<file path="src/rtl/z80fi_insn_recorder_pkg.sv">
// Shared constants and types for the z80fi retirement record producer.
// Field widths, register-number encoding and the recorder state type.
package z80fi_insn_recorder_pkg;

    localparam int MAX_LEN_DEF = 4;
    localparam int BYTE_W      = 8;
    localparam int PC_W        = 16;
    localparam int LEN_W       = 3;
    localparam int REG_NUM_W   = 4;
    localparam int REG_DATA_W  = 16;

    // 8-bit registers use the Z80 r-field numbering; pairs are {2'b10, dd}.
    localparam logic [REG_NUM_W-1:0] REG_B  = 4'b0000;
    localparam logic [REG_NUM_W-1:0] REG_C  = 4'b0001;
    localparam logic [REG_NUM_W-1:0] REG_D  = 4'b0010;
    localparam logic [REG_NUM_W-1:0] REG_E  = 4'b0011;
    localparam logic [REG_NUM_W-1:0] REG_H  = 4'b0100;
    localparam logic [REG_NUM_W-1:0] REG_L  = 4'b0101;
    localparam logic [REG_NUM_W-1:0] REG_A  = 4'b0111;
    localparam logic [1:0]           REG_PAIR_PFX = 2'b10;
    localparam logic [REG_NUM_W-1:0] REG_BC = {REG_PAIR_PFX, 2'b00};
    localparam logic [REG_NUM_W-1:0] REG_DE = {REG_PAIR_PFX, 2'b01};
    localparam logic [REG_NUM_W-1:0] REG_HL = {REG_PAIR_PFX, 2'b10};
    localparam logic [REG_NUM_W-1:0] REG_SP = {REG_PAIR_PFX, 2'b11};

    typedef enum logic {
        ST_IDLE    = 1'b0,
        ST_COLLECT = 1'b1
    } rec_state_e;

    function automatic logic is_reg_pair(input logic [REG_NUM_W-1:0] num);
        return num[3:2] == REG_PAIR_PFX;
    endfunction

endpackage

</file>
<file path="src/rtl/z80fi_insn_recorder_if.sv">
// Core-side observation signals and the retirement record they produce.
// Core signals are sampled on clk; the record fields hold until the next z80fi_valid.
interface z80fi_insn_recorder_if #(
    parameter int MAX_LEN = z80fi_insn_recorder_pkg::MAX_LEN_DEF
);
    import z80fi_insn_recorder_pkg::*;

    logic                    insn_start;
    logic [PC_W-1:0]         insn_pc;
    logic                    fetch_valid;
    logic [BYTE_W-1:0]       fetch_data;
    logic                    wb_valid;
    logic [REG_NUM_W-1:0]    wb_num;
    logic [REG_DATA_W-1:0]   wb_data;
    logic                    retire;

    logic                    z80fi_valid;
    logic [8*MAX_LEN-1:0]    z80fi_insn;
    logic [LEN_W-1:0]        z80fi_insn_len;
    logic [PC_W-1:0]         z80fi_pc_rdata;
    logic                    z80fi_reg_wr;
    logic [REG_NUM_W-1:0]    z80fi_reg_wnum;
    logic [REG_DATA_W-1:0]   z80fi_reg_wdata;
    logic                    rec_overflow;
    logic                    rec_error;
    rec_state_e              dbg_state;

    modport master (
        output insn_start, insn_pc, fetch_valid, fetch_data,
               wb_valid, wb_num, wb_data, retire,
        input  z80fi_valid, z80fi_insn, z80fi_insn_len, z80fi_pc_rdata,
               z80fi_reg_wr, z80fi_reg_wnum, z80fi_reg_wdata,
               rec_overflow, rec_error, dbg_state
    );

    modport slave (
        input  insn_start, insn_pc, fetch_valid, fetch_data,
               wb_valid, wb_num, wb_data, retire,
        output z80fi_valid, z80fi_insn, z80fi_insn_len, z80fi_pc_rdata,
               z80fi_reg_wr, z80fi_reg_wnum, z80fi_reg_wdata,
               rec_overflow, rec_error, dbg_state
    );

endinterface

</file>
<file path="src/rtl/z80fi_insn_recorder_byte_collector.sv">
// Instruction byte buffer with saturating count and overflow flag.
// cur_* show the buffer including this cycle's byte, before any clear takes effect.
module z80fi_insn_recorder_byte_collector
    import z80fi_insn_recorder_pkg::*;
#(
    parameter int MAX_LEN = MAX_LEN_DEF
) (
    input  logic                            clk,
    input  logic                            reset_n,
    input  logic                            clear_i,
    input  logic                            push_i,
    input  logic                            in_retire_i,
    input  logic [BYTE_W-1:0]               data_i,
    output logic [MAX_LEN-1:0][BYTE_W-1:0]  cur_bytes_o,
    output logic [LEN_W-1:0]                cur_count_o,
    output logic                            cur_ovf_o
);

    logic [MAX_LEN-1:0][BYTE_W-1:0] bytes_q, bytes_d;
    logic [LEN_W-1:0]               count_q, count_d;
    logic                           ovf_q, ovf_d;
    logic                           push_old;
    logic                           push_new;

    // In a retire cycle the byte belongs to the retiring instruction, otherwise
    // a clear means it is byte 0 of the new one.
    assign push_old = push_i && (!clear_i || in_retire_i);
    assign push_new = push_i && clear_i && !in_retire_i;

    always_comb begin
        cur_bytes_o = bytes_q;
        cur_count_o = count_q;
        cur_ovf_o   = ovf_q;
        if (push_old) begin
            if (count_q == LEN_W'(MAX_LEN)) begin
                cur_ovf_o = 1'b1;
            end else begin
                for (int i = 0; i < MAX_LEN; i++) begin
                    if (count_q == LEN_W'(i)) begin
                        cur_bytes_o[i] = data_i;
                    end
                end
                cur_count_o = count_q + LEN_W'(1);
            end
        end

        bytes_d = cur_bytes_o;
        count_d = cur_count_o;
        ovf_d   = cur_ovf_o;
        if (clear_i) begin
            bytes_d = '0;
            count_d = '0;
            ovf_d   = 1'b0;
            if (push_new) begin
                bytes_d[0] = data_i;
                count_d    = LEN_W'(1);
            end
        end
    end

    always_ff @(posedge clk or negedge reset_n) begin
        if (!reset_n) begin
            bytes_q <= '0;
            count_q <= '0;
            ovf_q   <= 1'b0;
        end else begin
            bytes_q <= bytes_d;
            count_q <= count_d;
            ovf_q   <= ovf_d;
        end
    end

endmodule

</file>
<file path="src/rtl/z80fi_insn_recorder.sv">
// Assembles one z80fi retirement record per instruction from core boundary,
// fetch and writeback events, and strobes it out one cycle after retire.
module z80fi_insn_recorder
    import z80fi_insn_recorder_pkg::*;
#(
    parameter int MAX_LEN = MAX_LEN_DEF
) (
    input  logic                 clk,
    input  logic                 reset_n,
    z80fi_insn_recorder_if.slave bus
);

    rec_state_e                     state_q, state_d;
    logic [PC_W-1:0]                pc_q, pc_d;
    logic                           wr_pend_q, wr_pend_d;
    logic [REG_NUM_W-1:0]           wnum_q, wnum_d;
    logic [REG_DATA_W-1:0]          wdata_q, wdata_d;
    logic                           err_q, err_d;

    logic                           out_valid_q, out_valid_d;
    logic [MAX_LEN-1:0][BYTE_W-1:0] out_insn_q, out_insn_d;
    logic [LEN_W-1:0]               out_len_q, out_len_d;
    logic [PC_W-1:0]                out_pc_q, out_pc_d;
    logic                           out_wr_q, out_wr_d;
    logic [REG_NUM_W-1:0]           out_wnum_q, out_wnum_d;
    logic [REG_DATA_W-1:0]          out_wdata_q, out_wdata_d;
    logic                           out_ovf_q, out_ovf_d;

    logic                           in_collect;
    logic                           do_retire;
    logic                           push;
    logic [MAX_LEN-1:0][BYTE_W-1:0] cur_bytes;
    logic [LEN_W-1:0]               cur_count;
    logic                           cur_ovf;

    assign in_collect = (state_q == ST_COLLECT);
    assign do_retire  = bus.retire && in_collect;
    assign push       = bus.fetch_valid && (in_collect || bus.insn_start);

    z80fi_insn_recorder_byte_collector #(.MAX_LEN(MAX_LEN)) u_bytes (
        .clk         (clk),
        .reset_n     (reset_n),
        .clear_i     (bus.insn_start),
        .push_i      (push),
        .in_retire_i (do_retire),
        .data_i      (bus.fetch_data),
        .cur_bytes_o (cur_bytes),
        .cur_count_o (cur_count),
        .cur_ovf_o   (cur_ovf)
    );

    always_comb begin
        state_d     = state_q;
        pc_d        = pc_q;
        wr_pend_d   = wr_pend_q;
        wnum_d      = wnum_q;
        wdata_d     = wdata_q;
        err_d       = err_q;
        out_valid_d = 1'b0;
        out_insn_d  = out_insn_q;
        out_len_d   = out_len_q;
        out_pc_d    = out_pc_q;
        out_wr_d    = out_wr_q;
        out_wnum_d  = out_wnum_q;
        out_wdata_d = out_wdata_q;
        out_ovf_d   = out_ovf_q;

        if (bus.wb_valid && in_collect) begin
            wr_pend_d = 1'b1;
            wnum_d    = bus.wb_num;
            wdata_d   = bus.wb_data;
        end

        // The record sees the writeback state including this cycle's wb.
        if (do_retire) begin
            if (cur_count != '0) begin
                out_valid_d = 1'b1;
                out_insn_d  = cur_bytes;
                out_len_d   = cur_count;
                out_pc_d    = pc_q;
                out_ovf_d   = cur_ovf;
                out_wr_d    = wr_pend_d;
                out_wnum_d  = wr_pend_d ? wnum_d  : '0;
                out_wdata_d = wr_pend_d ? wdata_d : '0;
            end else begin
                err_d = 1'b1;
            end
        end

        if (bus.insn_start) begin
            state_d   = ST_COLLECT;
            pc_d      = bus.insn_pc;
            wr_pend_d = 1'b0;
        end else if (do_retire) begin
            state_d   = ST_IDLE;
        end

        if (bus.retire && !in_collect)                        err_d = 1'b1;
        if (bus.insn_start && in_collect && !bus.retire)      err_d = 1'b1;
        if (bus.fetch_valid && !in_collect && !bus.insn_start) err_d = 1'b1;
        if (bus.wb_valid && !in_collect)                      err_d = 1'b1;
    end

    always_ff @(posedge clk or negedge reset_n) begin
        if (!reset_n) begin
            state_q     <= ST_IDLE;
            pc_q        <= '0;
            wr_pend_q   <= 1'b0;
            wnum_q      <= '0;
            wdata_q     <= '0;
            err_q       <= 1'b0;
            out_valid_q <= 1'b0;
            out_insn_q  <= '0;
            out_len_q   <= '0;
            out_pc_q    <= '0;
            out_wr_q    <= 1'b0;
            out_wnum_q  <= '0;
            out_wdata_q <= '0;
            out_ovf_q   <= 1'b0;
        end else begin
            state_q     <= state_d;
            pc_q        <= pc_d;
            wr_pend_q   <= wr_pend_d;
            wnum_q      <= wnum_d;
            wdata_q     <= wdata_d;
            err_q       <= err_d;
            out_valid_q <= out_valid_d;
            out_insn_q  <= out_insn_d;
            out_len_q   <= out_len_d;
            out_pc_q    <= out_pc_d;
            out_wr_q    <= out_wr_d;
            out_wnum_q  <= out_wnum_d;
            out_wdata_q <= out_wdata_d;
            out_ovf_q   <= out_ovf_d;
        end
    end

    assign bus.z80fi_valid     = out_valid_q;
    assign bus.z80fi_insn      = out_insn_q;
    assign bus.z80fi_insn_len  = out_len_q;
    assign bus.z80fi_pc_rdata  = out_pc_q;
    assign bus.z80fi_reg_wr    = out_wr_q;
    assign bus.z80fi_reg_wnum  = out_wnum_q;
    assign bus.z80fi_reg_wdata = out_wdata_q;
    assign bus.rec_overflow    = out_ovf_q;
    assign bus.rec_error       = err_q;
    assign bus.dbg_state       = state_q;

endmodule

</file>
<file path="src/flat_wrapper.sv">
// flat-port wrapper written by rule: the top's interface ports become plain ports
module z80fi_insn_recorder_flat import z80fi_insn_recorder_pkg::*;
#(
    parameter int MAX_LEN = MAX_LEN_DEF
)
  (clk, reset_n, bus_insn_start, bus_insn_pc, bus_fetch_valid, bus_fetch_data, bus_wb_valid, bus_wb_num, bus_wb_data, bus_retire, bus_z80fi_valid, bus_z80fi_insn, bus_z80fi_insn_len, bus_z80fi_pc_rdata, bus_z80fi_reg_wr, bus_z80fi_reg_wnum, bus_z80fi_reg_wdata, bus_rec_overflow, bus_rec_error, bus_dbg_state);
  z80fi_insn_recorder_if #(.MAX_LEN(MAX_LEN)) bus_i ();
  input  logic clk;
  input  logic reset_n;
  input wire logic [$bits(bus_i.insn_start)-1:0] bus_insn_start;
  input wire logic [$bits(bus_i.insn_pc)-1:0] bus_insn_pc;
  input wire logic [$bits(bus_i.fetch_valid)-1:0] bus_fetch_valid;
  input wire logic [$bits(bus_i.fetch_data)-1:0] bus_fetch_data;
  input wire logic [$bits(bus_i.wb_valid)-1:0] bus_wb_valid;
  input wire logic [$bits(bus_i.wb_num)-1:0] bus_wb_num;
  input wire logic [$bits(bus_i.wb_data)-1:0] bus_wb_data;
  input wire logic [$bits(bus_i.retire)-1:0] bus_retire;
  output wire logic [$bits(bus_i.z80fi_valid)-1:0] bus_z80fi_valid;
  output wire logic [$bits(bus_i.z80fi_insn)-1:0] bus_z80fi_insn;
  output wire logic [$bits(bus_i.z80fi_insn_len)-1:0] bus_z80fi_insn_len;
  output wire logic [$bits(bus_i.z80fi_pc_rdata)-1:0] bus_z80fi_pc_rdata;
  output wire logic [$bits(bus_i.z80fi_reg_wr)-1:0] bus_z80fi_reg_wr;
  output wire logic [$bits(bus_i.z80fi_reg_wnum)-1:0] bus_z80fi_reg_wnum;
  output wire logic [$bits(bus_i.z80fi_reg_wdata)-1:0] bus_z80fi_reg_wdata;
  output wire logic [$bits(bus_i.rec_overflow)-1:0] bus_rec_overflow;
  output wire logic [$bits(bus_i.rec_error)-1:0] bus_rec_error;
  output wire logic [$bits(bus_i.dbg_state)-1:0] bus_dbg_state;
  assign bus_i.insn_start = bus_insn_start;
  assign bus_i.insn_pc = bus_insn_pc;
  assign bus_i.fetch_valid = bus_fetch_valid;
  assign bus_i.fetch_data = bus_fetch_data;
  assign bus_i.wb_valid = bus_wb_valid;
  assign bus_i.wb_num = bus_wb_num;
  assign bus_i.wb_data = bus_wb_data;
  assign bus_i.retire = bus_retire;
  assign bus_z80fi_valid = bus_i.z80fi_valid;
  assign bus_z80fi_insn = bus_i.z80fi_insn;
  assign bus_z80fi_insn_len = bus_i.z80fi_insn_len;
  assign bus_z80fi_pc_rdata = bus_i.z80fi_pc_rdata;
  assign bus_z80fi_reg_wr = bus_i.z80fi_reg_wr;
  assign bus_z80fi_reg_wnum = bus_i.z80fi_reg_wnum;
  assign bus_z80fi_reg_wdata = bus_i.z80fi_reg_wdata;
  assign bus_rec_overflow = bus_i.rec_overflow;
  assign bus_rec_error = bus_i.rec_error;
  assign bus_dbg_state = bus_i.dbg_state;
  z80fi_insn_recorder #(.MAX_LEN(MAX_LEN)) u_core (.clk(clk), .reset_n(reset_n), .bus(bus_i));
endmodule
</file>
<file path="config.mk">
export PLATFORM = ihp-sg13g2
export DESIGN_NAME = z80fi_insn_recorder_flat
export DESIGN_NICKNAME = d
export VERILOG_FILES = /design/src/rtl/z80fi_insn_recorder_pkg.sv /design/src/rtl/z80fi_insn_recorder_if.sv /design/src/rtl/z80fi_insn_recorder_byte_collector.sv /design/src/rtl/z80fi_insn_recorder.sv /design/src/flat_wrapper.sv
export SDC_FILE = /design/constraint.sdc
export NUM_CORES = 1
export LEC_CHECK = 0
export ABC_AREA = 0
export BUFFER_PORTS_ARGS = -buffer_cell sg13g2_buf_2
export CAP_MARGIN = 10
export CORE_AREA = 20 20 243 246
export DETAILED_ROUTE_END_ITERATION = 10
export DIE_AREA = 0 0 263 266
export SYNTH_ARGS = -nofsm -noshare
export SYNTH_HDL_FRONTEND = slang
export SYNTH_HIERARCHICAL = 1
export SYNTH_SLANG_ARGS = --single-unit
</file>
<file path="constraint.sdc">
create_clock -name clk -period 2.7 [get_ports clk]
set_clock_uncertainty 0.2 [all_clocks]
set_input_delay 0.81 -clock clk [delete_from_list [all_inputs] [get_ports clk]]
set_output_delay 0.81 -clock clk [all_outputs]
set_load 0.1 [all_outputs]
</file>
After elaboration in Yosys (flattened, before gate mapping)
Index checks and enable logic that the tools add are counted.
- bits in writable memories: 0
- input port bits: 50
- memory bits (read-only): 0
- output and inout port bits: 76
- bits in registers: 149
- word-level logic and storage cells: 84
- latch bits: 0
- memories: 0
- muxes and demuxes: 31
- add/subtract/negate cells: 1
- div/mod/pow operators: 0
- bitwise gates (word level): 0
- multiply operators: 0
- $lt $le $gt $ge: 0
- reductions and logical operators: 24
- equal/unequal tests: 5
- shift operators: 0
- operator list (operator ; count):
    two-way mux 32 bit ; 3
    two-way mux 8 bit ; 5
    two-way mux 16 bit ; 2
    two-way mux 1 bit ; 16
    logical AND 1 bit ; 12
    two-way mux 3 bit ; 3
    two-way mux 4 bit ; 2
    equality test 3 x 2 -> 1 bit (second input constant) ; 2
    inequality test 5 bit (second input constant) ; 1
    nonzero test 5 bit ; 1
    logical NOT 1 bit ; 4
    AND reduction 2 bit ; 2
    adder 3 x 1 -> 3 bit (second input constant) ; 1
    equality test 3 x 1 -> 1 bit (second input constant) ; 1
    equality test 3 bit (second input constant) ; 1
    logical NOT 3 bit ; 1
    nonzero test 3 bit ; 1
    logical OR 1 bit ; 2
    nonzero test 2 bit ; 1

Depth between registers and ports, before layout
Gate-level depths: netlist of the first run.
- depth after elaboration: 11
- gate-level depth with buffers: 13
- depth with buffers taken out: 8

Cells and area by module
The synthesis of the first run kept the hierarchy.
- modules (own cells, without submodules) (module ; area an instance (µm²) ; cells each ; times used ; seq. area each (µm²)):
    z80fi_insn_recorder ; 8431.5 ; 343 ; 1 ; 5535.7
    z80fi_insn_recorder_byte_collector ; 3853.8 ; 204 ; 1 ; 1763.6

Least setup slack after synthesis of the first run
Ideal clock, no wire load.
- path type: in2reg
- from: in bus_insn_start
- to: reg u_core.out_insn_q, in the netlist u_core/bus.z80fi_insn[10]
- setup time: 0.126 ns
- stages: 13
- required time: 2.374 ns
- buffers on the path: 5
- data arrival time: 2.398 ns
- setup slack: -0.024 ns
- cells stage by stage: buf_2 -> buf_2 -> o21ai_1 -> inv_1 -> nand3_1 -> nor3_2 -> buf_8 -> nand2b_1 -> nor3_2 -> nor2_2 -> buf_8 -> buf_8 -> mux2_1
- cells in the longest elaborated chain, start to end: 6
- elaborated cells between the ends (all ways): 9
- classes of those cells: mux (2); reduce/logical (7)
- RTL lines (element ; line ; source):
    from (decl) ; flat_wrapper.sv:10 ; input wire logic [$bits(bus_i.insn_start)-1:0] bus_insn_start;
    logical OR 1 bit ; z80fi_insn_recorder.sv:38 ; assign push = bus.fetch_valid && (in_collect || bus.insn_start);
    logical AND 1 bit ; z80fi_insn_recorder.sv:38 ;
    net u_core.push ; z80fi_insn_recorder.sv:31 ; logic push;
    logical AND 1 bit ; z80fi_insn_recorder_byte_collector.sv:27 ; assign push_old = push_i && (!clear_i || in_retire_i);
    two-way mux 3 bit ; z80fi_insn_recorder_byte_collector.sv:34 ; if (push_old) begin
    net u_core.cur_count[2] ; z80fi_insn_recorder.sv:33 ; logic [LEN_W-1:0] cur_count;
    nonzero test 3 bit ; z80fi_insn_recorder.sv:76 ; if (cur_count != '0) begin
    AND reduction 2 bit (no source line) ; - ;
    to (signal assigned) ; z80fi_insn_recorder.sv:128 ; out_insn_q <= out_insn_d;
    to (decl) ; z80fi_insn_recorder.sv:21 ; logic [MAX_LEN-1:0][BYTE_W-1:0] out_insn_q, out_insn_d;
The timed path passes the listed nets, and every way through them passes these cells.
A chain may end at the register's enable or synchronous reset.

==> results.yml, run 1 <==
cts:
  root_buffer: "buf_8"
  clk_latency_ns: 0.38
  cts_resized: 0
  post-cts-setup-buffers: 0
  clk_pin_slew_ns: 0.03
  cts_tree: "done"
  hold_buffers: 0
  clockBufferDepth: 3
  numCtsBuffers: 49
  clock_sinks: 149
  htreeDepth: 5
grt:
  grt_pass1_wl_mm: 37.1
  overflow: 0
  grt.total_usage_pct: 4.76
  grt_pass1_vias: 5095
  antenna_found_initial: 0
  grt_max_degree: 17
worst_hold_path:
  hold-path-endpoint: "u_core/u_bytes/ovf_q$_DFF_PN0_"
  min_from: "u_core/u_bytes/ovf_q$_DFF_PN0_"
  worstHoldPathCells: 2
  hold_class: "flip-flop to flip-flop"
place:
  dpl_worst_slack_ns: 0.136
  placed_area_um2: 13600
  dp_cells: 712
  dp_hpwl_mm: 18.9
  gp_congestion: 0.527
  portBuffers: 125
detailed_routing:
  avgViaCountPerCell: 5.91
  routedWlPerCell_um: 32.1
  vias: 4560
  routed_wl_mm: 24.8
  drt_iter0_markers: 165
  wl_metal4_um: 490
  ant_nets: 0
  wl_metal2_mm: 12.1
  route.metal3.wl_mm: 12.2
  first_pass_iters: 4
  route.detailed.drc: 0
yosys:
  synth-seq-cells: 149
  synth_top_cell_by_area: "dfrbpq_1"
  syn_nets: 597
  yosysUniqueCellTypes: 27
  synth_compound_area_share_pct: 4.93
  synth_comb_area_leader: "multiplexers"
  yosys_warnings: 5
  synthCells: 547
  synthXorXnorAreaFrac_pct: 0.354
  synth-seq-area-share_pct: 59.4
  ys.flop_type: "dfrbpq_1"
  synth_top_cell_area_share_pct: 59.4
  synth_area_um2: 12300
  synth_area_per_cell_um2: 22.5
  yosys.area_share.simple_pct: 8.18
  synth_mux_area_share_pct: 21.6
  synth_area_leaders: "dfrbpq_1 59%, mux2_1 21%, o21ai_1 4.7%, nor2b_1 2.7%, buf_8 2.1%"
die:
  fp.dieW_um: 263
  start_util_pct: 24.7
  num_rows: 59
  core-area_um2: 49700
  die_h_um: 266
  die_area_um2: 70000
  io_pins: 126
  nWellTaps: 0
flow_run:
  maxCapViolations: 0
sta:
  rsz0062_at_grt: "false"
  tns_ns: 0
  worst_pin_slew_ns: 0.436
  final-setup-viol-count: 0
  maxSlewHeadroom_pct: 82.6
  hold_viol: 0
  timing.final.ws_setup_ns: 0.526
  drv_fanout: 1
  period_share_pct: 80.5
  report.final.slew_viol_count: 0
  hold_slack_ns: 0.0837
  period_minus_slack_ns: 2.17
  fmax_ghz: 0.460
setup_path:
  startpoint_type: "primary input"
  cp.arrival_ns: 2.22
  slowest_delay_ns: 0.25
  crit_chain: "buf_2 -> o21ai_1 -> inv_1 -> nand3_1 -> nor3_2 -> buf_1 -> buf_1 -> mux2_1 -> mux2_1"
  rr_startpoint: "u_core/bus.dbg_state$_DFFE_PN0P_"
  r2r_slack_ns: 0.80
  cp_data_required_time_ns: 2.75
  timing.rr.end: "u_core/bus.z80fi_insn[29]$_DFFE_PN0P_"
  criticalPathCategory: "primary input to flip-flop"
  worst-r2r-cell-count: 8
  cp_slowest_cell: "buf_1"
  critPathMaxFanout: 7
  cp-end-kind: "flip-flop"
power:
  ir_drop_mv: 5.03
  power_density_nw_per_um2: 516
  p_leak_nw: 2260
  power_mw: 7.83
layout:
  fill_cells: 3228
  syn2layout_area_growth_pct: 23.4
  final_net_count: 813
  finalNonFillerCells: 772
  design_area_um2: 15200
  final_common_cell: "dfrbpq_1"
  final_cell_mix: "149 x dfrbpq_1, 142 x mux2_1, 130 x buf_2, 64 x buf_1, 63 x o21ai_1"
  diodes: 0
  final_core_util_pct: 30.5
  drive_gt1_share_pct: 25.4
status:
  status: "finished with violations"
  violations: "max-fanout violations"
cells by family (layout without fill, tap and decap cells):
| logic type | count (synthesis) | in the layout |
|---|---|---|
| compound gates | 66 | 66 |
| xor+xnor | 3 | 3 |
| buf+inv | 71 | 296 |
| flops | 149 | 149 |
| mux | 146 | 146 |
| simple gates | 112 | 112 |
metal layers:
layer   share of wire, %  vias up  track usage, %
Metal1                 -     2435               -
Metal2                49     2068            10.9
Metal3                49       57            8.33
Metal4               2.0        0           0.139
Metal5                 0        -               0
final cells by class:
class	count	area, µm²	share of cell area, %
Sequential cell	149	7300	48.1
Multi-Input combinational cell	327	4310	28.4
Timing Repair Buffer	202	1810	11.9
Clock buffer	49	1500	9.92
Inverter	34	185	1.22
Clock inverter	11	59.9	0.395
worst max path at each step:
stage	start	slack [ns]	end	cells after the start
2_1_floorplan	bus_insn_start	0.02	u_core/bus.z80fi_insn[10]$_DFFE_PN0P_	13
3_3_place_gp	bus_insn_start	0.17	u_core/bus.z80fi_pc_rdata[6]$_DFFE_PN0P_	11
3_5_place_dp	bus_insn_start	0.14	u_core/bus.z80fi_reg_wdata[12]$_DFFE_PN0P_	11
4_1_cts	bus_insn_start	0.52	u_core/bus.z80fi_pc_rdata[0]$_DFFE_PN0P_	11
5_1_grt	bus_insn_start	0.38	u_core/bus.z80fi_insn[8]$_DFFE_PN0P_	11
6_report	bus_insn_start	0.53	u_core/bus.z80fi_insn[29]$_DFFE_PN0P_	9
Yosys cell counts, types with 6 or more instances:
cell type / count
nand2_1: 23
inv_1: 34
o21ai_1: 63
mux2_1: 142
nor2_1: 6
nand3_1: 23
buf_1: 15
buf_2: 7
dfrbpq_1: 149
nor2b_1: 37
and2_1: 10
buf_8: 11
flip-flops by register name, summed over array words and instances, names as in the netlist:
signal                      cells
u_core/bus.dbg_state            1
u_core/bus.rec_error            1
u_core/bus.rec_overflow         1
u_core/bus.z80fi_insn          32
u_core/bus.z80fi_insn_len       3
u_core/bus.z80fi_pc_rdata      16
u_core/bus.z80fi_reg_wdata     16
u_core/bus.z80fi_reg_wnum       4
u_core/bus.z80fi_reg_wr         1
u_core/bus.z80fi_valid          1
u_core/pc_q                    16
u_core/u_bytes/bytes_q         32
u_core/u_bytes/count_q          3
u_core/u_bytes/ovf_q            1
u_core/wdata_q                 16
u_core/wnum_q                   4
u_core/wr_pend_q                1
where the power goes:
part	internal (mW)	total (mW)	switching, mW
Combinational	0.444	1.69	1.25
Clock	1.77	2.56	0.787
Sequential	3.45	3.57	0.121
worst max-delay path, delay by kind of cell:
family / cells / cell delay (ns)
AOI/OAI and AO/OA: 1 / 0.08
muxes: 2 / 0.33
and+or+nand+nor: 2 / 0.30
buffers and inverters: 4 / 0.70
Power figures use the tool's default switching activity.
==> inputs of run 2 (changes only) <==
- clock period: 2.7 -> 2.2 ns (I/O delays scaled with it)
==> results.yml, run 2 (same netlist as run 1, synthesis figures left out) <==
place:
  placed_area_um2: 13800
  gp_congestion: 0.540
  dp_cells: 725
  dpl_worst_slack_ns: -0.0351
  portBuffers: 125
  dp_hpwl_mm: 19.0
setup_path:
  cp.arrival_ns: 1.08
  cp_data_required_time_ns: 1.34
  startpoint_type: "flip-flop"
  endpoint: "bus_dbg_state"
  crit_start: "u_core/bus.dbg_state$_DFFE_PN0P_"
  rr_startpoint: "u_core/u_bytes/count_q[0]$_DFF_PN0_"
  criticalPathCategory: "flip-flop to output port"
  timing.rr.end: "u_core/u_bytes/bytes_q[26]$_DFF_PN0_"
  critPathMaxFanout: 8
  worst-r2r-cell-count: 7
  cp-end-kind: "output port"
  r2r_slack_ns: 0.48
grt:
  grt.total_usage_pct: 4.69
  antenna_found_initial: 0
  grt_max_degree: 17
  overflow: 0
  grt_pass1_wl_mm: 36.8
  grt_pass1_vias: 5126
sta:
  fmax_ghz: 0.516
  timing.final.ws_setup_ns: 0.262
  worst_pin_slew_ns: 0.471
  hold_slack_ns: 0.0882
  period_share_pct: 88.1
  tns_ns: 0
  period_minus_slack_ns: 1.94
  maxSlewHeadroom_pct: 81.2
  rsz0062_at_grt: "false"
  final-setup-viol-count: 0
  report.final.slew_viol_count: 0
  hold_viol: 0
  drv_fanout: 1
cts:
  hold_buffers: 0
  post-cts-setup-buffers: 0
  cts_resized: 0
  clk_pin_slew_ns: 0.03
  clock_sinks: 149
  clockBufferDepth: 3
  clk_latency_ns: 0.37
  htreeDepth: 5
  cts_tree: "done"
  numCtsBuffers: 49
  root_buffer: "buf_8"
die:
  io_pins: 126
  num_rows: 59
  core-area_um2: 49700
  fp.dieW_um: 263
  die_area_um2: 70000
  nWellTaps: 0
  start_util_pct: 24.7
  die_h_um: 266
layout:
  final_net_count: 826
  diodes: 0
  design_area_um2: 15400
  finalNonFillerCells: 785
  syn2layout_area_growth_pct: 25.3
  drive_gt1_share_pct: 26.5
  final_common_cell: "dfrbpq_1"
  final_cell_mix: "148 x dfrbpq_1, 142 x mux2_1, 136 x buf_2, 66 x buf_1, 63 x o21ai_1"
detailed_routing:
  routed_wl_mm: 24.5
  route.metal3.wl_mm: 12.0
  first_pass_iters: 4
  ant_nets: 0
  vias: 4573
  wl_metal2_mm: 12.2
  avgViaCountPerCell: 5.83
  routedWlPerCell_um: 31.2
  drt_iter0_markers: 158
  wl_metal4_um: 301
  route.detailed.drc: 0
worst_hold_path:
  worstHoldPathCells: 2
  hold_class: "flip-flop to flip-flop"
flow_run:
  maxCapViolations: 0
status:
  status: "finished with violations"
  violations: "max-fanout violations"
power:
  p_leak_nw: 2260
  power_density_nw_per_um2: 625
  ir_drop_mv: 5.25
## run 2: changes by cell type in the layout (fill, tap and decap cells not counted)
| cell | before | now |
|---|---|---|
| buf_16 | 16 | 18 |
| dfrbpq_2 | 0 | 1 |
| buf_2 | 130 | 136 |
| buf_1 | 64 | 66 |
| buf_8 | 38 | 41 |
| dfrbpq_1 | 149 | 148 |
## run 2: stage by stage
step	utilization [%]	total power, mW
CTS	31.0	9.71
floorplan	-	6.03
global route	31.0	9.94
global placement	27.8	6.54
detailed placement	27.8	6.55
finish	31.0	9.62
## run 2: how the worst min path moves through the flow
stage,to,slack (ns),start
after floorplan,u_core/u_bytes/ovf_q$_DFF_PN0_,0.06,u_core/u_bytes/ovf_q$_DFF_PN0_
after global placement,u_core/u_bytes/ovf_q$_DFF_PN0_,0.08,u_core/u_bytes/ovf_q$_DFF_PN0_
after detailed placement,u_core/u_bytes/ovf_q$_DFF_PN0_,0.08,u_core/u_bytes/ovf_q$_DFF_PN0_
after CTS,u_core/u_bytes/ovf_q$_DFF_PN0_,0.09,u_core/u_bytes/ovf_q$_DFF_PN0_
after global routing,u_core/u_bytes/ovf_q$_DFF_PN0_,0.11,u_core/u_bytes/ovf_q$_DFF_PN0_
final,u_core/u_bytes/ovf_q$_DFF_PN0_,0.09,u_core/u_bytes/ovf_q$_DFF_PN0_
## run 2: power by group
group	internal (mW)	switching, mW	total [mW]
Sequential	4.24	0.152	4.39
Clock	2.17	0.955	3.13
Combinational	0.568	1.53	2.10
Total	6.98	2.64	9.62
## run 2: final cells by class
class | instances | area, µm²
fill | 3174 | 34300
sequential | 149 | 7300
multi-input combinational | 327 | 4310
timing repair buffer | 215 | 2040
clock buffer | 49 | 1500
inverter | 34 | 185
clock inverter | 11 | 59.9
## run 2: per-layer routing
layer   GRT usage (%)  vias to the layer above  share of wire (%)
Metal5              0                        -                  0
Metal3           8.34                       35                 49
Metal1              -                     2459                  -
Metal4          0.183                        0                1.2
Metal2           10.5                     2079                 50
## run 2: worst max-delay path: stages, from the launching register on
cell	delay [ns]
dfrbpq_2	0.21
buf_1	0.22
buf_2	0.28
